==> src/rtl/shift_rows_pipe_pkg.sv <==
// shift_rows_pipe_pkg: shared row-offset and byte-layout helpers for the ShiftRows pipeline.
package shift_rows_pipe_pkg;
   localparam logic MODE_FWD = 1'b0;
   localparam logic MODE_INV = 1'b1;
   function automatic int row_off(input int nb, input int r);
      return (r == 0) ? 0 : (nb == 8 && r > 1) ? r + 1 : (nb == 7 && r == 3) ? 4 : r;
   endfunction
   function automatic int byte_pos(input int r, input int c);
      return c * 4 + r;
   endfunction
endpackage

==> src/rtl/shift_rows_pipe_if.sv <==
// shift_rows_pipe_if: valid/ready state bus with mode and tag sideband, both directions of the unit.
interface shift_rows_pipe_if #(
   parameter int NB    = 4,
   parameter int TAG_W = 4
);
   logic               in_valid;
   logic               in_ready;
   logic               in_mode;
   logic [TAG_W-1:0]   in_tag;
   logic [0:NB*32-1]   in_data;
   logic               out_valid;
   logic               out_ready;
   logic [TAG_W-1:0]   out_tag;
   logic [0:NB*32-1]   out_data;
   modport master (
      output in_valid, in_mode, in_tag, in_data, out_ready,
      input  in_ready, out_valid, out_tag, out_data
   );
   modport slave (
      input  in_valid, in_mode, in_tag, in_data, out_ready,
      output in_ready, out_valid, out_tag, out_data
   );
endinterface

==> src/rtl/shift_rows_pipe_perm.sv <==
// shift_rows_pipe_perm: combinational ShiftRows/InvShiftRows byte permutation of an NB-column state.
module shift_rows_pipe_perm
   import shift_rows_pipe_pkg::*;
#(
   parameter int NB = 4
) (
   input  logic             i_mode,
   input  logic [0:NB*32-1] i_data,
   output logic [0:NB*32-1] o_data
);
   for (genvar c = 0; c < NB; c++) begin : g_col
      for (genvar r = 0; r < 4; r++) begin : g_row
         localparam int FWD = (c + row_off(NB, r)) % NB;
         localparam int INV = (c - row_off(NB, r) + NB) % NB;
         assign o_data[byte_pos(r, c)*8 +: 8] = (i_mode == MODE_INV) ? i_data[byte_pos(r, INV)*8 +: 8]
                                                                      : i_data[byte_pos(r, FWD)*8 +: 8];
      end
   end
endmodule

==> src/rtl/shift_rows_pipe.sv <==
// shift_rows_pipe: permutes a Rijndael state on accept, then carries it through STAGES elastic registers.
module shift_rows_pipe
   import shift_rows_pipe_pkg::*;
#(
   parameter int NB     = 4,
   parameter int STAGES = 1,
   parameter int TAG_W  = 4
) (
   input logic              clk,
   input logic              reset_n,
   shift_rows_pipe_if.slave i_bus
);
   localparam int W = NB * 32;
   if (NB < 4 || NB > 8 || STAGES < 1 || STAGES > 4 || TAG_W < 1) begin : g_bad_params
      $error("shift_rows_pipe: illegal NB/STAGES/TAG_W");
   end
   logic [0:W-1]       w_perm;
   logic [STAGES:0]    w_vld;
   logic [STAGES-1:0]  w_rdy;
   logic [0:W-1]       w_data [STAGES+1];
   logic [TAG_W-1:0]   w_tag  [STAGES+1];
   shift_rows_pipe_perm #(.NB(NB)) u_perm (
      .i_mode (i_bus.in_mode),
      .i_data (i_bus.in_data),
      .o_data (w_perm)
   );
   assign w_vld[0]  = i_bus.in_valid;
   assign w_data[0] = w_perm;
   assign w_tag[0]  = i_bus.in_tag;
   for (genvar k = 0; k < STAGES; k++) begin : g_stage
      logic             r_vld;
      logic [0:W-1]     r_data;
      logic [TAG_W-1:0] r_tag;
      // A stage can load if any register at or after it has a hole, or the sink drains.
      assign w_rdy[k] = i_bus.out_ready || !(&w_vld[STAGES:k+1]);
      always_ff @(posedge clk) begin
         if (!reset_n)
            r_vld <= 1'b0;
         else if (w_rdy[k])
            r_vld <= w_vld[k];
         if (w_rdy[k] && w_vld[k]) begin
            r_data <= w_data[k];
            r_tag  <= w_tag[k];
         end
      end
      assign w_vld[k+1]  = r_vld;
      assign w_data[k+1] = r_data;
      assign w_tag[k+1]  = r_tag;
   end
   assign i_bus.in_ready  = w_rdy[0];
   assign i_bus.out_valid = w_vld[STAGES];
   assign i_bus.out_data  = w_data[STAGES];
   assign i_bus.out_tag   = w_tag[STAGES];
endmodule

==> src/flat_wrapper.sv <==
// flat-port wrapper written by rule: the top's interface ports become plain ports
module shift_rows_pipe_flat import shift_rows_pipe_pkg::*;
#(
   parameter int NB     = 4,
   parameter int STAGES = 1,
   parameter int TAG_W  = 4
)
  (clk, reset_n, i_bus_in_valid, i_bus_in_mode, i_bus_in_tag, i_bus_in_data, i_bus_out_ready, i_bus_in_ready, i_bus_out_valid, i_bus_out_tag, i_bus_out_data);
  shift_rows_pipe_if #(.NB(NB), .TAG_W(TAG_W)) i_bus_i ();
  input logic clk;
  input logic reset_n;
  input wire logic [$bits(i_bus_i.in_valid)-1:0] i_bus_in_valid;
  input wire logic [$bits(i_bus_i.in_mode)-1:0] i_bus_in_mode;
  input wire logic [$bits(i_bus_i.in_tag)-1:0] i_bus_in_tag;
  input wire logic [$bits(i_bus_i.in_data)-1:0] i_bus_in_data;
  input wire logic [$bits(i_bus_i.out_ready)-1:0] i_bus_out_ready;
  output wire logic [$bits(i_bus_i.in_ready)-1:0] i_bus_in_ready;
  output wire logic [$bits(i_bus_i.out_valid)-1:0] i_bus_out_valid;
  output wire logic [$bits(i_bus_i.out_tag)-1:0] i_bus_out_tag;
  output wire logic [$bits(i_bus_i.out_data)-1:0] i_bus_out_data;
  assign i_bus_i.in_valid = i_bus_in_valid;
  assign i_bus_i.in_mode = i_bus_in_mode;
  assign i_bus_i.in_tag = i_bus_in_tag;
  assign i_bus_i.in_data = i_bus_in_data;
  assign i_bus_i.out_ready = i_bus_out_ready;
  assign i_bus_in_ready = i_bus_i.in_ready;
  assign i_bus_out_valid = i_bus_i.out_valid;
  assign i_bus_out_tag = i_bus_i.out_tag;
  assign i_bus_out_data = i_bus_i.out_data;
  shift_rows_pipe #(.NB(NB), .STAGES(STAGES), .TAG_W(TAG_W)) u_core (.clk(clk), .reset_n(reset_n), .i_bus(i_bus_i));
endmodule
==> config.mk <==
export PLATFORM = asap7
export DESIGN_NAME = shift_rows_pipe_flat
export DESIGN_NICKNAME = d
export VERILOG_FILES = /design/src/rtl/shift_rows_pipe_pkg.sv /design/src/rtl/shift_rows_pipe_if.sv /design/src/rtl/shift_rows_pipe_perm.sv /design/src/rtl/shift_rows_pipe.sv /design/src/flat_wrapper.sv
export SDC_FILE = /design/constraint.sdc
export NUM_CORES = 1
export LEC_CHECK = 0
export ABC_CLOCK_PERIOD_IN_PS = 170
export BUFFER_PORTS_ARGS = -buffer_cell BUFx4_ASAP7_75t_R
export CAP_MARGIN = 40
export CORE_MARGIN = 1.2
export CORE_UTILIZATION = 30
export CORNER = BC
export CTS_BUF_LIST = BUFx4_ASAP7_75t_R
export DETAILED_ROUTE_END_ITERATION = 10
export PLACE_DENSITY_LB_ADDON = 0.3
export SETUP_SLACK_MARGIN = 2.0
export SYNTH_ARGS = -nofsm -noshare
export SYNTH_HDL_FRONTEND = slang
export SYNTH_SLANG_ARGS = --single-unit
==> constraint.sdc <==
# times in ps, capacitances in fF
create_clock -name clk -period 170 [get_ports clk]
set_clock_uncertainty 20 [all_clocks]
set_input_delay 34 -clock clk [delete_from_list [all_inputs] [get_ports clk]]
set_output_delay 34 -clock clk [all_outputs]
set_load 2 [all_outputs]
==> asap7_excerpts/config.mk <==
# From asap7/config.mk (excerpt)
# A value set with ?= is a default, which the design's own settings replace.
export DONT_USE_CELLS          = *x1p*_ASAP7* *xp*_ASAP7*
export DONT_USE_CELLS          += SDF* ICG*
export IO_PLACER_H             ?= M4
export IO_PLACER_V             ?= M5
export MIN_ROUTING_LAYER       ?= M2
export MIN_CLK_ROUTING_LAYER   ?= M4
export MAX_ROUTING_LAYER       ?= M7
==> asap7_excerpts/tech.lef <==
# From asap7/lef/asap7_tech_1x_201209.lef (excerpt)
LAYER M1
  TYPE ROUTING ;
  DIRECTION VERTICAL ;
  PITCH 0.036 ;
  WIDTH 0.018 ;
END M1
LAYER M2
  TYPE ROUTING ;
  DIRECTION HORIZONTAL ;
  WIDTH 0.018 ;
  PITCH 0.045 0.036 ;
END M2
LAYER M3
  TYPE ROUTING ;
  DIRECTION VERTICAL ;
  PITCH 0.036 ;
  WIDTH 0.018 ;
END M3
LAYER M4
  TYPE ROUTING ;
  DIRECTION HORIZONTAL ;
  PITCH 0.048 ;
  WIDTH 0.024 ;
END M4
LAYER M5
  TYPE ROUTING ;
  DIRECTION VERTICAL ;
  PITCH 0.048 ;
  WIDTH 0.024 ;
END M5
LAYER M6
  TYPE ROUTING ;
  DIRECTION HORIZONTAL ;
  PITCH 0.064 ;
  WIDTH 0.032 ;
END M6
LAYER M7
  TYPE ROUTING ;
  DIRECTION VERTICAL ;
  PITCH 0.064 ;
  WIDTH 0.032 ;
  TYPE ROUTING ;
  DIRECTION VERTICAL ;
END M7
# From asap7/lef/asap7sc7p5t_28_R_1x_220121a.lef (excerpt)
SITE asap7sc7p5t
  CLASS CORE ;
  SIZE 0.054 BY 0.270 ;
END asap7sc7p5t
==> asap7_excerpts/setRC.tcl <==
# From asap7/setRC.tcl (excerpt)
# kohm/um and fF/um, for estimates until the routed wires are extracted.
set_layer_rc -layer M2 -resistance 4.62311E-02 -capacitance 1.84542E-01
set_layer_rc -layer M3 -resistance 3.63251E-02 -capacitance 1.53955E-01
set_layer_rc -layer M4 -resistance 2.03083E-02 -capacitance 1.89434E-01
set_layer_rc -layer M5 -resistance 1.93005E-02 -capacitance 1.71593E-01
set_layer_rc -layer M6 -resistance 1.18619E-02 -capacitance 1.76146E-01
set_layer_rc -layer M7 -resistance 1.25311E-02 -capacitance 1.47030E-01
set_wire_rc -signal -resistance 3.23151E-02 -capacitance 1.73323E-01
set_wire_rc -clock -resistance 5.13971E-02 -capacitance 1.44549E-01
==> asap7_excerpts/cells.lib <==
/* Parts of the Liberty data used for synthesis and timing (excerpt, values as in the source).
   Cells: for some kinds of gate, the type with the most instances after synthesis of the first run.
   Some cells of the worst setup path after synthesis of the first run are included. Some of that
   path's arcs have their delay table, with only the index points near the path's slews and loads.
   Of an arc's conditions, only those that set its delay on the path are kept. The other tables are
   samples, cut to their first index points. Units and nominal conditions, the same in each file,
   are given once. Other cells, attributes and tables are omitted. */
/* asap7/lib/NLDM/asap7sc7p5t_AO_RVT_FF_nldm_211120.lib.gz */
library (asap7sc7p5t_AO_RVT_FF_nldm_211120) {
  delay_model : table_lookup;
  capacitive_load_unit (1,ff);
  leakage_power_unit : "1pW";
  time_unit : "1ps";
  voltage_unit : "1V";
  nom_temperature : 0;
  nom_voltage : 0.77;
  operating_conditions (PVT_0P77V_0C) {
    process : 1;
    temperature : 0;
    voltage : 0.77;
  }
  lu_table_template (delay_template_7x7_x1) {
    variable_1 : input_net_transition;
    variable_2 : total_output_net_capacitance;
  }
  cell (AOI21x1_ASAP7_75t_R) {
    area : 0.11664;
    pin (Y) {
      direction : output;
      function : "(!A1 * !B) + (!A2 * !B)";
      max_capacitance : 23.04;
      timing () {
        related_pin : "B";
        timing_sense : negative_unate;
        timing_type : combinational;
        when : "(A1 * !A2)";
        cell_rise (delay_template_7x7_x1) {
          index_1 ("5, 10, 20");
          index_2 ("0.36, 0.72");
          values ( \
            "6.58224, 7.57425", \
            "8.05003, 9.04459", \
            "10.1169, 11.4443" \
          );
        }
      }
    }
    pin (A1) {
      direction : input;
      capacitance : 1.23979;
    }
    pin (A2) {
      direction : input;
      capacitance : 1.08977;
    }
    pin (B) {
      direction : input;
      capacitance : 1.24162;
    }
  }
}
/* asap7/lib/NLDM/asap7sc7p5t_INVBUF_RVT_FF_nldm_220122.lib.gz */
library (asap7sc7p5t_INVBUF_RVT_FF_nldm_211120) {
  lu_table_template (delay_template_7x7_x1) {
    variable_1 : input_net_transition;
    variable_2 : total_output_net_capacitance;
  }
  cell (BUFx6f_ASAP7_75t_R) {
    area : 0.1458;
    pin (Y) {
      direction : output;
      function : "A";
      max_capacitance : 184.32;
      timing () {
        related_pin : "A";
        timing_sense : positive_unate;
        timing_type : combinational;
        cell_fall (delay_template_7x7_x1) {
          index_1 ("10, 20");
          index_2 ("2.88, 5.76, 11.52");
          values ( \
            "13.3651, 14.9841, 17.745", \
            "16.4406, 18.0847, 20.795" \
          );
        }
      }
    }
    pin (A) {
      direction : input;
      capacitance : 1.33316;
    }
  }
  cell (INVx1_ASAP7_75t_R) {
    area : 0.04374;
    leakage_power () {
      value : 32.6162;
    }
    pin (Y) {
      direction : output;
      function : "!A";
      max_capacitance : 46.08;
    }
    pin (A) {
      direction : input;
      capacitance : 0.683716;
    }
  }
}
/* asap7/lib/NLDM/asap7sc7p5t_OA_RVT_FF_nldm_211120.lib.gz */
library (asap7sc7p5t_OA_RVT_FF_nldm_211120) {
  lu_table_template (delay_template_7x7_x1) {
    variable_1 : input_net_transition;
    variable_2 : total_output_net_capacitance;
  }
  cell (OA211x2_ASAP7_75t_R) {
    area : 0.11664;
    pin (Y) {
      direction : output;
      function : "(A1 * B * C) + (A2 * B * C)";
      max_capacitance : 92.16;
      timing () {
        related_pin : "B";
        timing_sense : positive_unate;
        timing_type : combinational;
        when : "(A1 * A2 * C)";
        cell_fall (delay_template_7x7_x1) {
          index_1 ("5, 10");
          index_2 ("1.44, 2.88");
          values ( \
            "25.5709, 28.4498", \
            "27.1545, 30.0301" \
          );
        }
      }
    }
    pin (A1) {
      direction : input;
      capacitance : 0.541166;
    }
    pin (A2) {
      direction : input;
      capacitance : 0.570419;
    }
    pin (B) {
      direction : input;
      capacitance : 0.437017;
    }
    pin (C) {
      direction : input;
      capacitance : 0.447261;
    }
  }
  cell (OA21x2_ASAP7_75t_R) {
    area : 0.10206;
    pin (Y) {
      direction : output;
      function : "(A1 * B) + (A2 * B)";
      max_capacitance : 92.16;
      timing () {
        related_pin : "A1";
        timing_sense : positive_unate;
        timing_type : combinational;
        cell_fall (delay_template_7x7_x1) {
          index_1 ("20, 40, 80");
          index_2 ("2.88, 5.76");
          values ( \
            "22.7275, 26.8179", \
            "26.284, 30.5035", \
            "31.7012, 36.047" \
          );
        }
      }
    }
    pin (A1) {
      direction : input;
      capacitance : 0.618357;
    }
    pin (A2) {
      direction : input;
      capacitance : 0.64849;
    }
    pin (B) {
      direction : input;
      capacitance : 0.636321;
    }
  }
}
/* asap7/lib/NLDM/asap7sc7p5t_SIMPLE_RVT_FF_nldm_211120.lib.gz */
library (asap7sc7p5t_SIMPLE_RVT_FF_nldm_250407) {
  cell (AND2x2_ASAP7_75t_R) {
    area : 0.08748;
    cell_leakage_power : 91.3895;
    leakage_power () {
      value : 91.3895;
    }
    pin (Y) {
      direction : output;
      function : "(A * B)";
      max_capacitance : 92.16;
    }
    pin (A) {
      direction : input;
      capacitance : 0.565527;
    }
    pin (B) {
      direction : input;
      capacitance : 0.577011;
    }
  }
}
/* asap7/lib/NLDM/asap7sc7p5t_SEQ_RVT_FF_nldm_220123.lib */
library (asap7sc7p5t_SEQ_RVT_FF_nldm_220123) {
  lu_table_template (delay_template_7x7) {
    variable_1 : input_net_transition;
    variable_2 : total_output_net_capacitance;
  }
  power_lut_template (passive_power_template_7x1) {
    variable_1 : input_transition_time;
  }
  cell (DFFHQNx1_ASAP7_75t_R) {
    area : 0.2916;
    leakage_power () {
      value : 150.698;
    }
    pin (QN) {
      direction : output;
      function : "IQN";
      max_capacitance : 46.08;
      timing () {
        related_pin : "CLK";
        timing_sense : non_unate;
        timing_type : rising_edge;
        cell_fall (delay_template_7x7) {
          index_1 ("5, 10, 20");
          index_2 ("0.72, 1.44, 2.88");
          values ( \
            "32.221, 35.789, 41.5655", \
            "33.746, 37.3171, 43.095", \
            "36.461, 40.0331, 45.8049" \
          );
        }
      }
    }
    pin (CLK) {
      direction : input;
      capacitance : 0.52201;
      internal_power () {
        when : "(!D * !QN)";
        fall_power (passive_power_template_7x1) {
          index_1 ("5, 10, 20");
          values ( \
            "0.729938, 0.724046, 0.718802" \
          );
        }
      }
    }
    pin (D) {
      direction : input;
      capacitance : 0.62135;
    }
    ff (IQN,IQNN) {
      clocked_on : "CLK";
      next_state : "!D";
    }
  }
}
# The excerpt's cells in the synthesized netlist of the first run
# synth_cells_by_type
lib_cell,count,total_area_um2
INVx1,197,8.617
DFFHQNx1,133,38.783
AND2x2,68,5.949
AOI21x1,64,7.465
OA211x2,64,7.465
BUFx6f,11,1.604
OA21x2,2,0.204
types not in the excerpt (9),166,14.347
all cells,705,84.433

# Cell delays on the worst setup path before layout of the first run
# No wires, ideal clock.
# synth_path_start
path_kind,reg-to-reg
launch_clk_at_ps,0.0
# synth_arcs
lib_cell,arc,edge_in_out,input_slew_ps,output_load_fF,arc_delay_ps,t_out_ps
DFFHQNx1,CLK->QN,rise->fall,0.0,2.39,38.1,38.1
OA21x2,A1->Y,fall->fall,22.2,4.21,25.0,63.1
BUFx6f,A->Y,fall->fall,15.0,7.68,17.5,80.6
BUFx6f,A->Y,fall->fall,10.1,5.48,14.9,95.4
OA211x2,B->Y,fall->fall,8.1,1.24,26.1,121.6
AOI21x1,B->Y,fall->rise,10.8,0.62,8.9,130.5
# synth_path_end
arrival_ps,130.5
t_required_ps,134.9
path_slack_ps,4.4

==> results of run 1 <==
==> area by class of cell <==
class / instances / area (um^2) / area share, %
Clock buffer: 18 / 1.84 / 1.18
Clock inverter: 14 / 1.49 / 0.954
Inverter: 198 / 8.75 / 5.61
Multi-Input combinational cell: 332 / 33.0 / 21.1
Sequential cell: 133 / 38.8 / 24.9
Tap cell: 122 / 3.56 / 2.28
Timing Repair Buffer: 712 / 68.6 / 44.0
==> power by group <==
part	switching (mW)	total [mW]	internal, mW
Combinational	0.533	1.39	0.854
Clock	0.519	0.827	0.307
Sequential	0.0694	1.43	1.36
==> placed cells by master (no fill, tap or decap) <==
cell            n
AND2x2         68
AO21x1         66
AO21x2          2
AOI21x1        64
BUFx12f        13
BUFx2         272
BUFx3         124
BUFx4         154
BUFx4f        128
BUFx6f         39
CKINVDCx5p33    1
DFFHQNx1      133
INVx1         192
INVx2           8
INVx3           2
INVx4           3
INVx5           4
INVx6           2
NAND2x1        64
NAND2x2         1
NOR2x2          1
OA211x2        64
OA21x2          2
==> cells by family (layout without fill, tap and decap cells) <==
kind of cell	after synthesis	in the layout	share of synthesized area, %
buffers and inverters	240	942	15.1
AO/OA/AOI/OAI	198	198	25.0
AND/OR/NAND/NOR	134	134	14.0
flip-flops	133	133	45.9
==> worst max-delay path by stage <==
stage / from / end / slack [ps] / depth (start not counted)
finish: u_core.i_bus.out_valid$_SDFFE_PN0P_ / i_bus_in_ready / -28 / 4
global route: u_core.i_bus.out_valid$_SDFFE_PN0P_ / i_bus_in_ready / -34 / 4
CTS: u_core.i_bus.out_valid$_SDFFE_PN0P_ / i_bus_in_ready / -26 / 4
detailed placement: i_bus_in_valid / u_core.i_bus.out_data[69]$_DFFE_PP_ / -21 / 6
global placement: i_bus_in_valid / u_core.i_bus.out_data[52]$_DFFE_PP_ / -18 / 6
floorplan: u_core.i_bus.out_valid$_SDFFE_PN0P_ / u_core.i_bus.out_data[12]$_DFFE_PP_ / 4 / 5
==> state kept, by name, summed over array words and instances (netlist names) <==
register / flops
u_core.i_bus.out_data: 128
u_core.i_bus.out_tag: 4
u_core.i_bus.out_valid: 1
==> critical path: stages (launching register included) <==
cell	delay, ps
DFFHQNx1	41
BUFx3	18
NOR2x2	9
INVx2	8
BUFx6f	12
==> metrics by stage <==
stage	setup TNS, ps	worst slack, ps	total power [mW]
6_report	-2826	-28.0	3.65
5_1_grt	-4397	-34.4	3.76
4_1_cts	-2332	-26.5	3.57
3_5_place_dp	-1560	-20.9	2.43
3_3_place_gp	-1462	-18.4	2.43
2_1_floorplan	0	4.36	1.97
==> layer usage <==
metal	global-route usage [%]	vias up	routed length [um]	part of all wire [%]
M1	-	3526	-	-
M4	3.88	111	308	12
M6	0	0	0	0
M7	0	-	0	0
M3	15.6	521	1190	45
M5	2.68	0	116	4.4
M2	18.8	4341	1030	39
==> what timing repair did <==
action,in CTS,in global routing
gates resized for setup,177,14
setup buffers,83,39
cloned,8,1
setup endpoints to repair,222,265
endpoints found under the hold margin,133,25
hold buffers,244,28
pin swaps,111,3
==> flow_metrics.tcl, run 1 <==
set metrics [dict create \
    wl_per_cell_um 1.73 \
    gr-total-overflow 0 \
    synth.avg_cell_area_um2 0.120 \
    start_kind "flip-flop" \
    r2r_end "u_core.i_bus.out_data[35]$_DFFE_PP_" \
    drt-total-wl_um 2640 \
    critical_path_required_ps 116 \
    r2r_slack_ps -24 \
    synth_fp_nets 842 \
    dp.cells 1095 \
    initial_utilization_pct 30.7 \
    layout.nets 1531 \
    die_area_um2 368 \
    status "finished, violations left" \
    numCtsBuffers 17 \
    reg2reg_depth 8 \
    clock-root-buffer "BUFx4" \
    die_y_um 19.2 \
    grt_max_degree 25 \
    layout_min_cycle_time_ps 198 \
    synth_top_area_share_pct 45.9 \
    synth_area_leaders "DFFHQNx1 46%, INVx1 10%, AOI21x1 8.8%" \
    die_w_um 19.2 \
    critPathKind "flip-flop to output pin" \
    syn_inst 705 \
    p_leak_nw 99.1 \
    grt.total_usage_pct 8.33 \
    cts_tree "done" \
    critPathArrivalTime_ps 144 \
    dr.pass1.iters 4 \
    fin_hold_ws_ps 2.12 \
    pwr_density_cell_nw_per_um2 23400 \
    synthesis.area_um2 84.4 \
    yosysTopAreaCell "DFFHQNx1" \
    max_freq_mhz 5050 \
    cts.path.max_buffers 2 \
    fin_util_pct 56.7 \
    n_fill_cell 1289 \
    maxCapViolations 0 \
    hold_path.class "input port to flip-flop" \
    whs_endpoint "u_core.i_bus.out_data[10]$_DFFE_PP_" \
    final_area_um2 156 \
    postPlaceCellArea_um2 117 \
    finalHoldViolations 0 \
    core_um2 275 \
    async_flop_share_pct 0 \
    vias 8499 \
    min_from "i_bus_in_data[85]" \
    drc 0 \
    hold_depth 5 \
    clk_pin_slew_ps 21 \
    num_io_pins 271 \
    synthTopCellsByCount "197 x INVx1, 133 x DFFHQNx1, 68 x AND2x2" \
    first_iter_violations 184 \
    grt_pass1_wl_um 3950 \
    fin_cells 1529 \
    port_buffers 270 \
    tightest_slew_ps 42.4 \
    ys.warnings.count 1 \
    netlist-cell-type-count 16 \
    max-slew-margin-rel_pct 86.7 \
    rsz0062_at_grt "yes" \
    yosysSeqAreaShare_pct 45.9 \
    ys_seq_elements 133 \
    synthFlopType "DFFHQNx1" \
    syn_to_final_growth_pct 84.7 \
    htree_levels 4 \
    cp-end-kind "output pin" \
    gp_congestion 0.524 \
    clock_sinks 133 \
    r2r_start "u_core.i_bus.out_valid$_SDFFE_PN0P_" \
    setup_viol 265 \
    final-max-slew-violation-count 0 \
    hpwl_um 1690 \
    peakVddDrop_mv 11.7 \
    violations "setup timing" \
    n_antenna_cell 0 \
    setup_ws_ps -28.0 \
    worstPathMaxFanout 2 \
    ant_nets 0 \
    drive_gt1_share_pct 63.1 \
    period_share_pct 116 \
    avgViaCountPerCell 5.56 \
    grt_pass1_vias 8087 \
    std_cell_rows 61 \
    yosysMostFrequentCell "INVx1" \
    clk_latency_ps 55 \
]
(Power assumes the default switching activity.)
==> run 2, diff against run 1 <==
- PLACE_DENSITY: unset -> 0.64
- PLACE_DENSITY_LB_ADDON: 0.3 -> unset
- SKIP_CTS_REPAIR_TIMING: unset -> 1
==> run 2 against run 1 <==
Compared with the run above: the run ends with hold timing, setup timing unresolved; sequential cell count unchanged; via count down 2.2%; die area stayed put; design area fell by 1.8%; clock power up 5.0%; power is 0.44% lower; register-to-register slack lost 8 ps; worst setup slack worse by 4.0 ps; sequential share of layout area grew 0.46 points.
==> flow_metrics.tcl, run 2 (synthesis results as in run 1) <==
set metrics [dict create \
    grt_pass1_wl_um 3300 \
    layout_min_cycle_time_ps 202 \
    fin_hold_ws_ps -13.4 \
    internal-power_mw 2.48 \
    worstPathMaxFanout 7 \
    drt-total-wl_um 2670 \
    drive_gt1_share_pct 61.8 \
    max_freq_mhz 4950 \
    grt_pass1_vias 6244 \
    p_sw_share_pct 31.7 \
    n_antenna_cell 0 \
    vias 8314 \
    maxCapViolations 0 \
    wl_per_cell_um 1.81 \
    seqPwrFrac_pct 39.5 \
    finalHoldViolations 14 \
    fin_util_pct 55.7 \
    dp.cells 1092 \
    grt.total_usage_pct 7.10 \
    layout.nets 1482 \
    max-slew-margin-rel_pct 88.6 \
    first_iter_violations 70 \
    htree_levels 4 \
    ant_nets 0 \
    std_cell_rows 61 \
    setup_viol 266 \
    critPathArrivalTime_ps 231 \
    initial_utilization_pct 30.7 \
    cts.path.max_buffers 2 \
    die_y_um 19.2 \
    clk_latency_ps 56 \
    period_share_pct 119 \
    r2r_start "u_core.i_bus.out_valid$_SDFFE_PN0P_" \
    p_leak_nw 97.2 \
    status "finished, violations left" \
    min_from "i_bus_in_data[53]" \
    peakVddDrop_mv 11.6 \
    hold_depth 4 \
    reg2reg_depth 9 \
    start_kind "flip-flop" \
    clock-root-buffer "BUFx4" \
    avgViaCountPerCell 5.62 \
    setup_ws_ps -31.9 \
    p_switching_mw 1.15 \
    gr-total-overflow 0 \
    combPwrFrac_pct 36.6 \
    cts_tree "done" \
    critical_path_required_ps 199 \
    largest_register_ff_count 128 \
    whs_endpoint "u_core.i_bus.out_data[106]$_DFFE_PP_" \
    die_area_um2 368 \
    p_clk_share_pct 23.9 \
    final-max-slew-violation-count 0 \
    final_common_cell "BUFx2" \
    core_um2 275 \
    power_mw 3.63 \
    tightest_slew_ps 36.4 \
    drc 0 \
    clock_sinks 133 \
    post-place-ws_ps -13.1 \
    cp-end-kind "flip-flop" \
    r2r_end "u_core.i_bus.out_tag[0]$_DFFE_PP_" \
    num_io_pins 271 \
    violations "hold timing, setup timing" \
    critPathKind "flip-flop to flip-flop" \
    pwr_density_cell_nw_per_um2 23700 \
    dr.pass1.iters 4 \
    syn_to_final_growth_pct 81.4 \
    grt_max_degree 39 \
    rsz0062_at_grt "yes" \
    layout_common_cells "247 x BUFx2, 192 x INVx1, 153 x BUFx4" \
    hold_path.class "input port to flip-flop" \
    fin_cells 1480 \
    gp_congestion 0.536 \
    die_w_um 19.2 \
    r2r_slack_ps -32 \
    port_buffers 270 \
    numCtsBuffers 17 \
    clk_pin_slew_ps 24 \
    hpwl_um 1730 \
]
## run 2: cell types whose count changed in the layout (fill, tap and decap cells not counted), sizes merged
cell	change
BUF	-50
CKINVDC	+3
INV	-2
## run 2: how the worst max path moves through the flow
| stage | start | end | depth (start not counted) |
|---|---|---|---|
| 3_5_place_dp | i_bus_in_valid | u_core.i_bus.out_data[118]$_DFFE_PP_ | 6 |
| 5_1_grt | u_core.i_bus.out_valid$_SDFFE_PN0P_ | i_bus_in_ready | 4 |
| 3_3_place_gp | i_bus_in_valid | u_core.i_bus.out_data[16]$_DFFE_PP_ | 6 |
| 4_1_cts | u_core.i_bus.out_valid$_SDFFE_PN0P_ | i_bus_in_ready | 4 |
| 2_1_floorplan | u_core.i_bus.out_valid$_SDFFE_PN0P_ | u_core.i_bus.out_data[12]$_DFFE_PP_ | 5 |
| 6_report | u_core.i_bus.out_valid$_SDFFE_PN0P_ | u_core.i_bus.out_tag[0]$_DFFE_PP_ | 9 |
## run 2: cell type report
type	count	area, um^2
Clock inverter	15	2.35
Timing Repair Buffer	663	65.0
Multi-Input combinational cell	332	33.0
Inverter	198	8.75
Tap cell	122	3.56
Fill cell	1237	122
Sequential cell	133	38.8
Clock buffer	17	1.74
## run 2: power groups by stage
stage / clock network, mW / logic [mW] / registers, mW
6_report: 0.868 / 1.33 / 1.44
5_1_grt: 0.920 / 1.38 / 1.44
4_1_cts: 0.881 / 0.939 / 1.45
3_5_place_dp: 0 / 0.936 / 1.49
3_3_place_gp: 0 / 0.934 / 1.49
2_1_floorplan: 0 / 0.487 / 1.48
## run 2: routing by layer
layer / vias up / part of all wire (%) / track usage [%] / routed length (um)
M1: 3428 / - / - / -
M2: 4221 / 39 / 16.7 / 1050
M3: 537 / 45 / 11.5 / 1200
M4: 128 / 11 / 4.16 / 296
M5: 0 / 4.9 / 3.17 / 131
M6: 0 / 0 / 0 / 0
M7: - / 0 / 0 / 0
## run 2: through the flow
stage | cell area, um^2 | TNS (ps)
finish | 153 | -3601
global route | 153 | -4848
CTS | 120 | -2113
detailed placement | 116 | -1116
global placement | 116 | -1093
floorplan | 84.4 | 0
## run 2: worst max-delay path: stages (launching register included)
cell and delay [ps]:
DFFHQNx1 42, BUFx3 19, NOR2x2 8, INVx2 7, BUFx3 14, NAND2x2 17
BUFx6f 21, BUFx6f 15, BUFx6f 13, AO21x1 14
==> run 3, diff against run 2 <==
- SETUP_SLACK_MARGIN: 2.0 -> unset
==> run 3 against run 2 <==
Compared with the run above: the flow still finishes with violations (hold timing, setup timing); first-iteration DRC count rose by 7.1%; maximum frequency barely moved; sequential power hardly changed; critical path type unchanged.
==> flow_metrics.tcl, run 3 (synthesis results as in run 1) <==
set metrics [dict create \
    max-slew-margin-rel_pct 88.7 \
    clk_pin_slew_ps 24 \
    wl_m4_um 291 \
    finalHoldViolations 14 \
    initial_utilization_pct 30.7 \
    setup_viol 266 \
    grt_pass1_vias 6244 \
    post-place-ws_ps -13.1 \
    r2r_slack_ps -32 \
    critPathArrivalTime_ps 231 \
    num_io_pins 271 \
    hpwl_um 1730 \
    avgViaCountPerCell 5.61 \
    combPwrFrac_pct 36.6 \
    std_cell_rows 61 \
    layout.nets 1482 \
    clk_latency_ps 56 \
    pwr_density_cell_nw_per_um2 23700 \
    setup_ws_ps -31.9 \
    multi_input_area_um2 33.0 \
    final_common_cell "BUFx2" \
    critical_path_required_ps 199 \
    p_sw_share_pct 31.7 \
    maxCapViolations 0 \
    grt_pass1_wl_um 3300 \
    numCtsBuffers 17 \
    period_share_pct 119 \
    grt_max_degree 39 \
    status "finished, violations left" \
    p_clk_share_pct 23.9 \
    max_freq_mhz 4950 \
    critPathKind "flip-flop to flip-flop" \
    final-max-slew-violation-count 0 \
    ant_nets 0 \
    core_um2 275 \
    layout_common_cells "247 x BUFx2, 193 x INVx1, 153 x BUFx4" \
    drt-total-wl_um 2670 \
    largest_register_ff_count 128 \
    m2_length_um 1050 \
    rsz0062_at_grt "yes" \
    hold_path.class "input port to flip-flop" \
    die_w_um 19.2 \
    cp-end-kind "flip-flop" \
    syn_to_final_growth_pct 81.3 \
    dr.pass1.iters 3 \
    clock-root-buffer "BUFx4" \
    die_y_um 19.2 \
    grt.total_usage_pct 7.10 \
    seqPwrFrac_pct 39.5 \
    gr-total-overflow 0 \
    port_buffers 270 \
    wl_per_cell_um 1.81 \
    worstPathMaxFanout 7 \
    tightest_slew_ps 36.1 \
    htree_levels 4 \
    clock_sinks 133 \
    route.m3.wl_um 1200 \
    layout_min_cycle_time_ps 202 \
    drive_gt1_share_pct 61.7 \
    gp_congestion 0.536 \
    n_fill_cell 1240 \
    die_area_um2 368 \
    cts.path.max_buffers 2 \
    drc 0 \
    p_switching_mw 1.15 \
    start_kind "flip-flop" \
    vias 8303 \
    regArea_um2 38.8 \
    internal-power_mw 2.48 \
    peakVddDrop_mv 11.6 \
    fin_hold_ws_ps -13.4 \
    first_iter_violations 75 \
    cts_tree "done" \
    p_leak_nw 97.1 \
    n_antenna_cell 0 \
    violations "hold timing, setup timing" \
    fin_tns_setup_ps -3548 \
]
## run 3: metal layers
layer  global-route usage, %  vias up  part of all wire, %
M5                      3.17        0                  4.9
M1                         -     3428                    -
M4                      4.16      126                   11
M6                         0        0                    0
M3                      11.5      517                   45
M2                      16.7     4232                   39
M7                         0        -                    0
## run 3: final cells by class
class | count | share of cell area, %
multi-input combinational | 332 | 21.5
inverter | 198 | 5.70
sequential | 133 | 25.3
timing repair buffer | 663 | 42.4
clock buffer | 17 | 1.13
clock inverter | 15 | 1.53
tap | 122 | 2.32
## run 3: metrics by stage
step / instance area (um^2) / util (%) / std cells / total power, mW
global route: 153 / 55.7 / 1480 / 3.74
global placement: 116 / 42.1 / 1092 / 2.42
CTS: 120 / 43.6 / 1124 / 3.27
floorplan: 84.4 / - / 705 / 1.97
finish: 153 / 55.7 / 1480 / 3.63
detailed placement: 116 / 42.1 / 1092 / 2.43
## run 3: critical path, cell delays in order, from the launching register on
cell and delay (ps):
DFFHQNx1 42, BUFx3 19, NOR2x2 8, INVx2 7
BUFx3 14, NAND2x2 17, BUFx6f 21, BUFx6f 15
BUFx6f 13, AO21x1 14
## run 3: path summary, 6_finish.rpt
check,from,to,cells past startpoint
worst max-delay path,u_core.i_bus.out_valid$_SDFFE_PN0P_,u_core.i_bus.out_tag[0]$_DFFE_PP_,9
worst min-delay path,i_bus_in_data[53],u_core.i_bus.out_data[106]$_DFFE_PP_,4
worst max register to register,u_core.i_bus.out_valid$_SDFFE_PN0P_,u_core.i_bus.out_tag[0]$_DFFE_PP_,9
worst min register to register,u_core.i_bus.out_data[89]$_DFFE_PP_,u_core.i_bus.out_data[89]$_DFFE_PP_,1
## run 3: power by group through the flow
stage	clock, mW	sequential [mW]	combinational, mW
2_1_floorplan	0	1.48	0.487
3_3_place_gp	0	1.49	0.934
6_report	0.868	1.44	1.33
5_1_grt	0.920	1.44	1.38
3_5_place_dp	0	1.49	0.936
4_1_cts	0.881	1.45	0.939
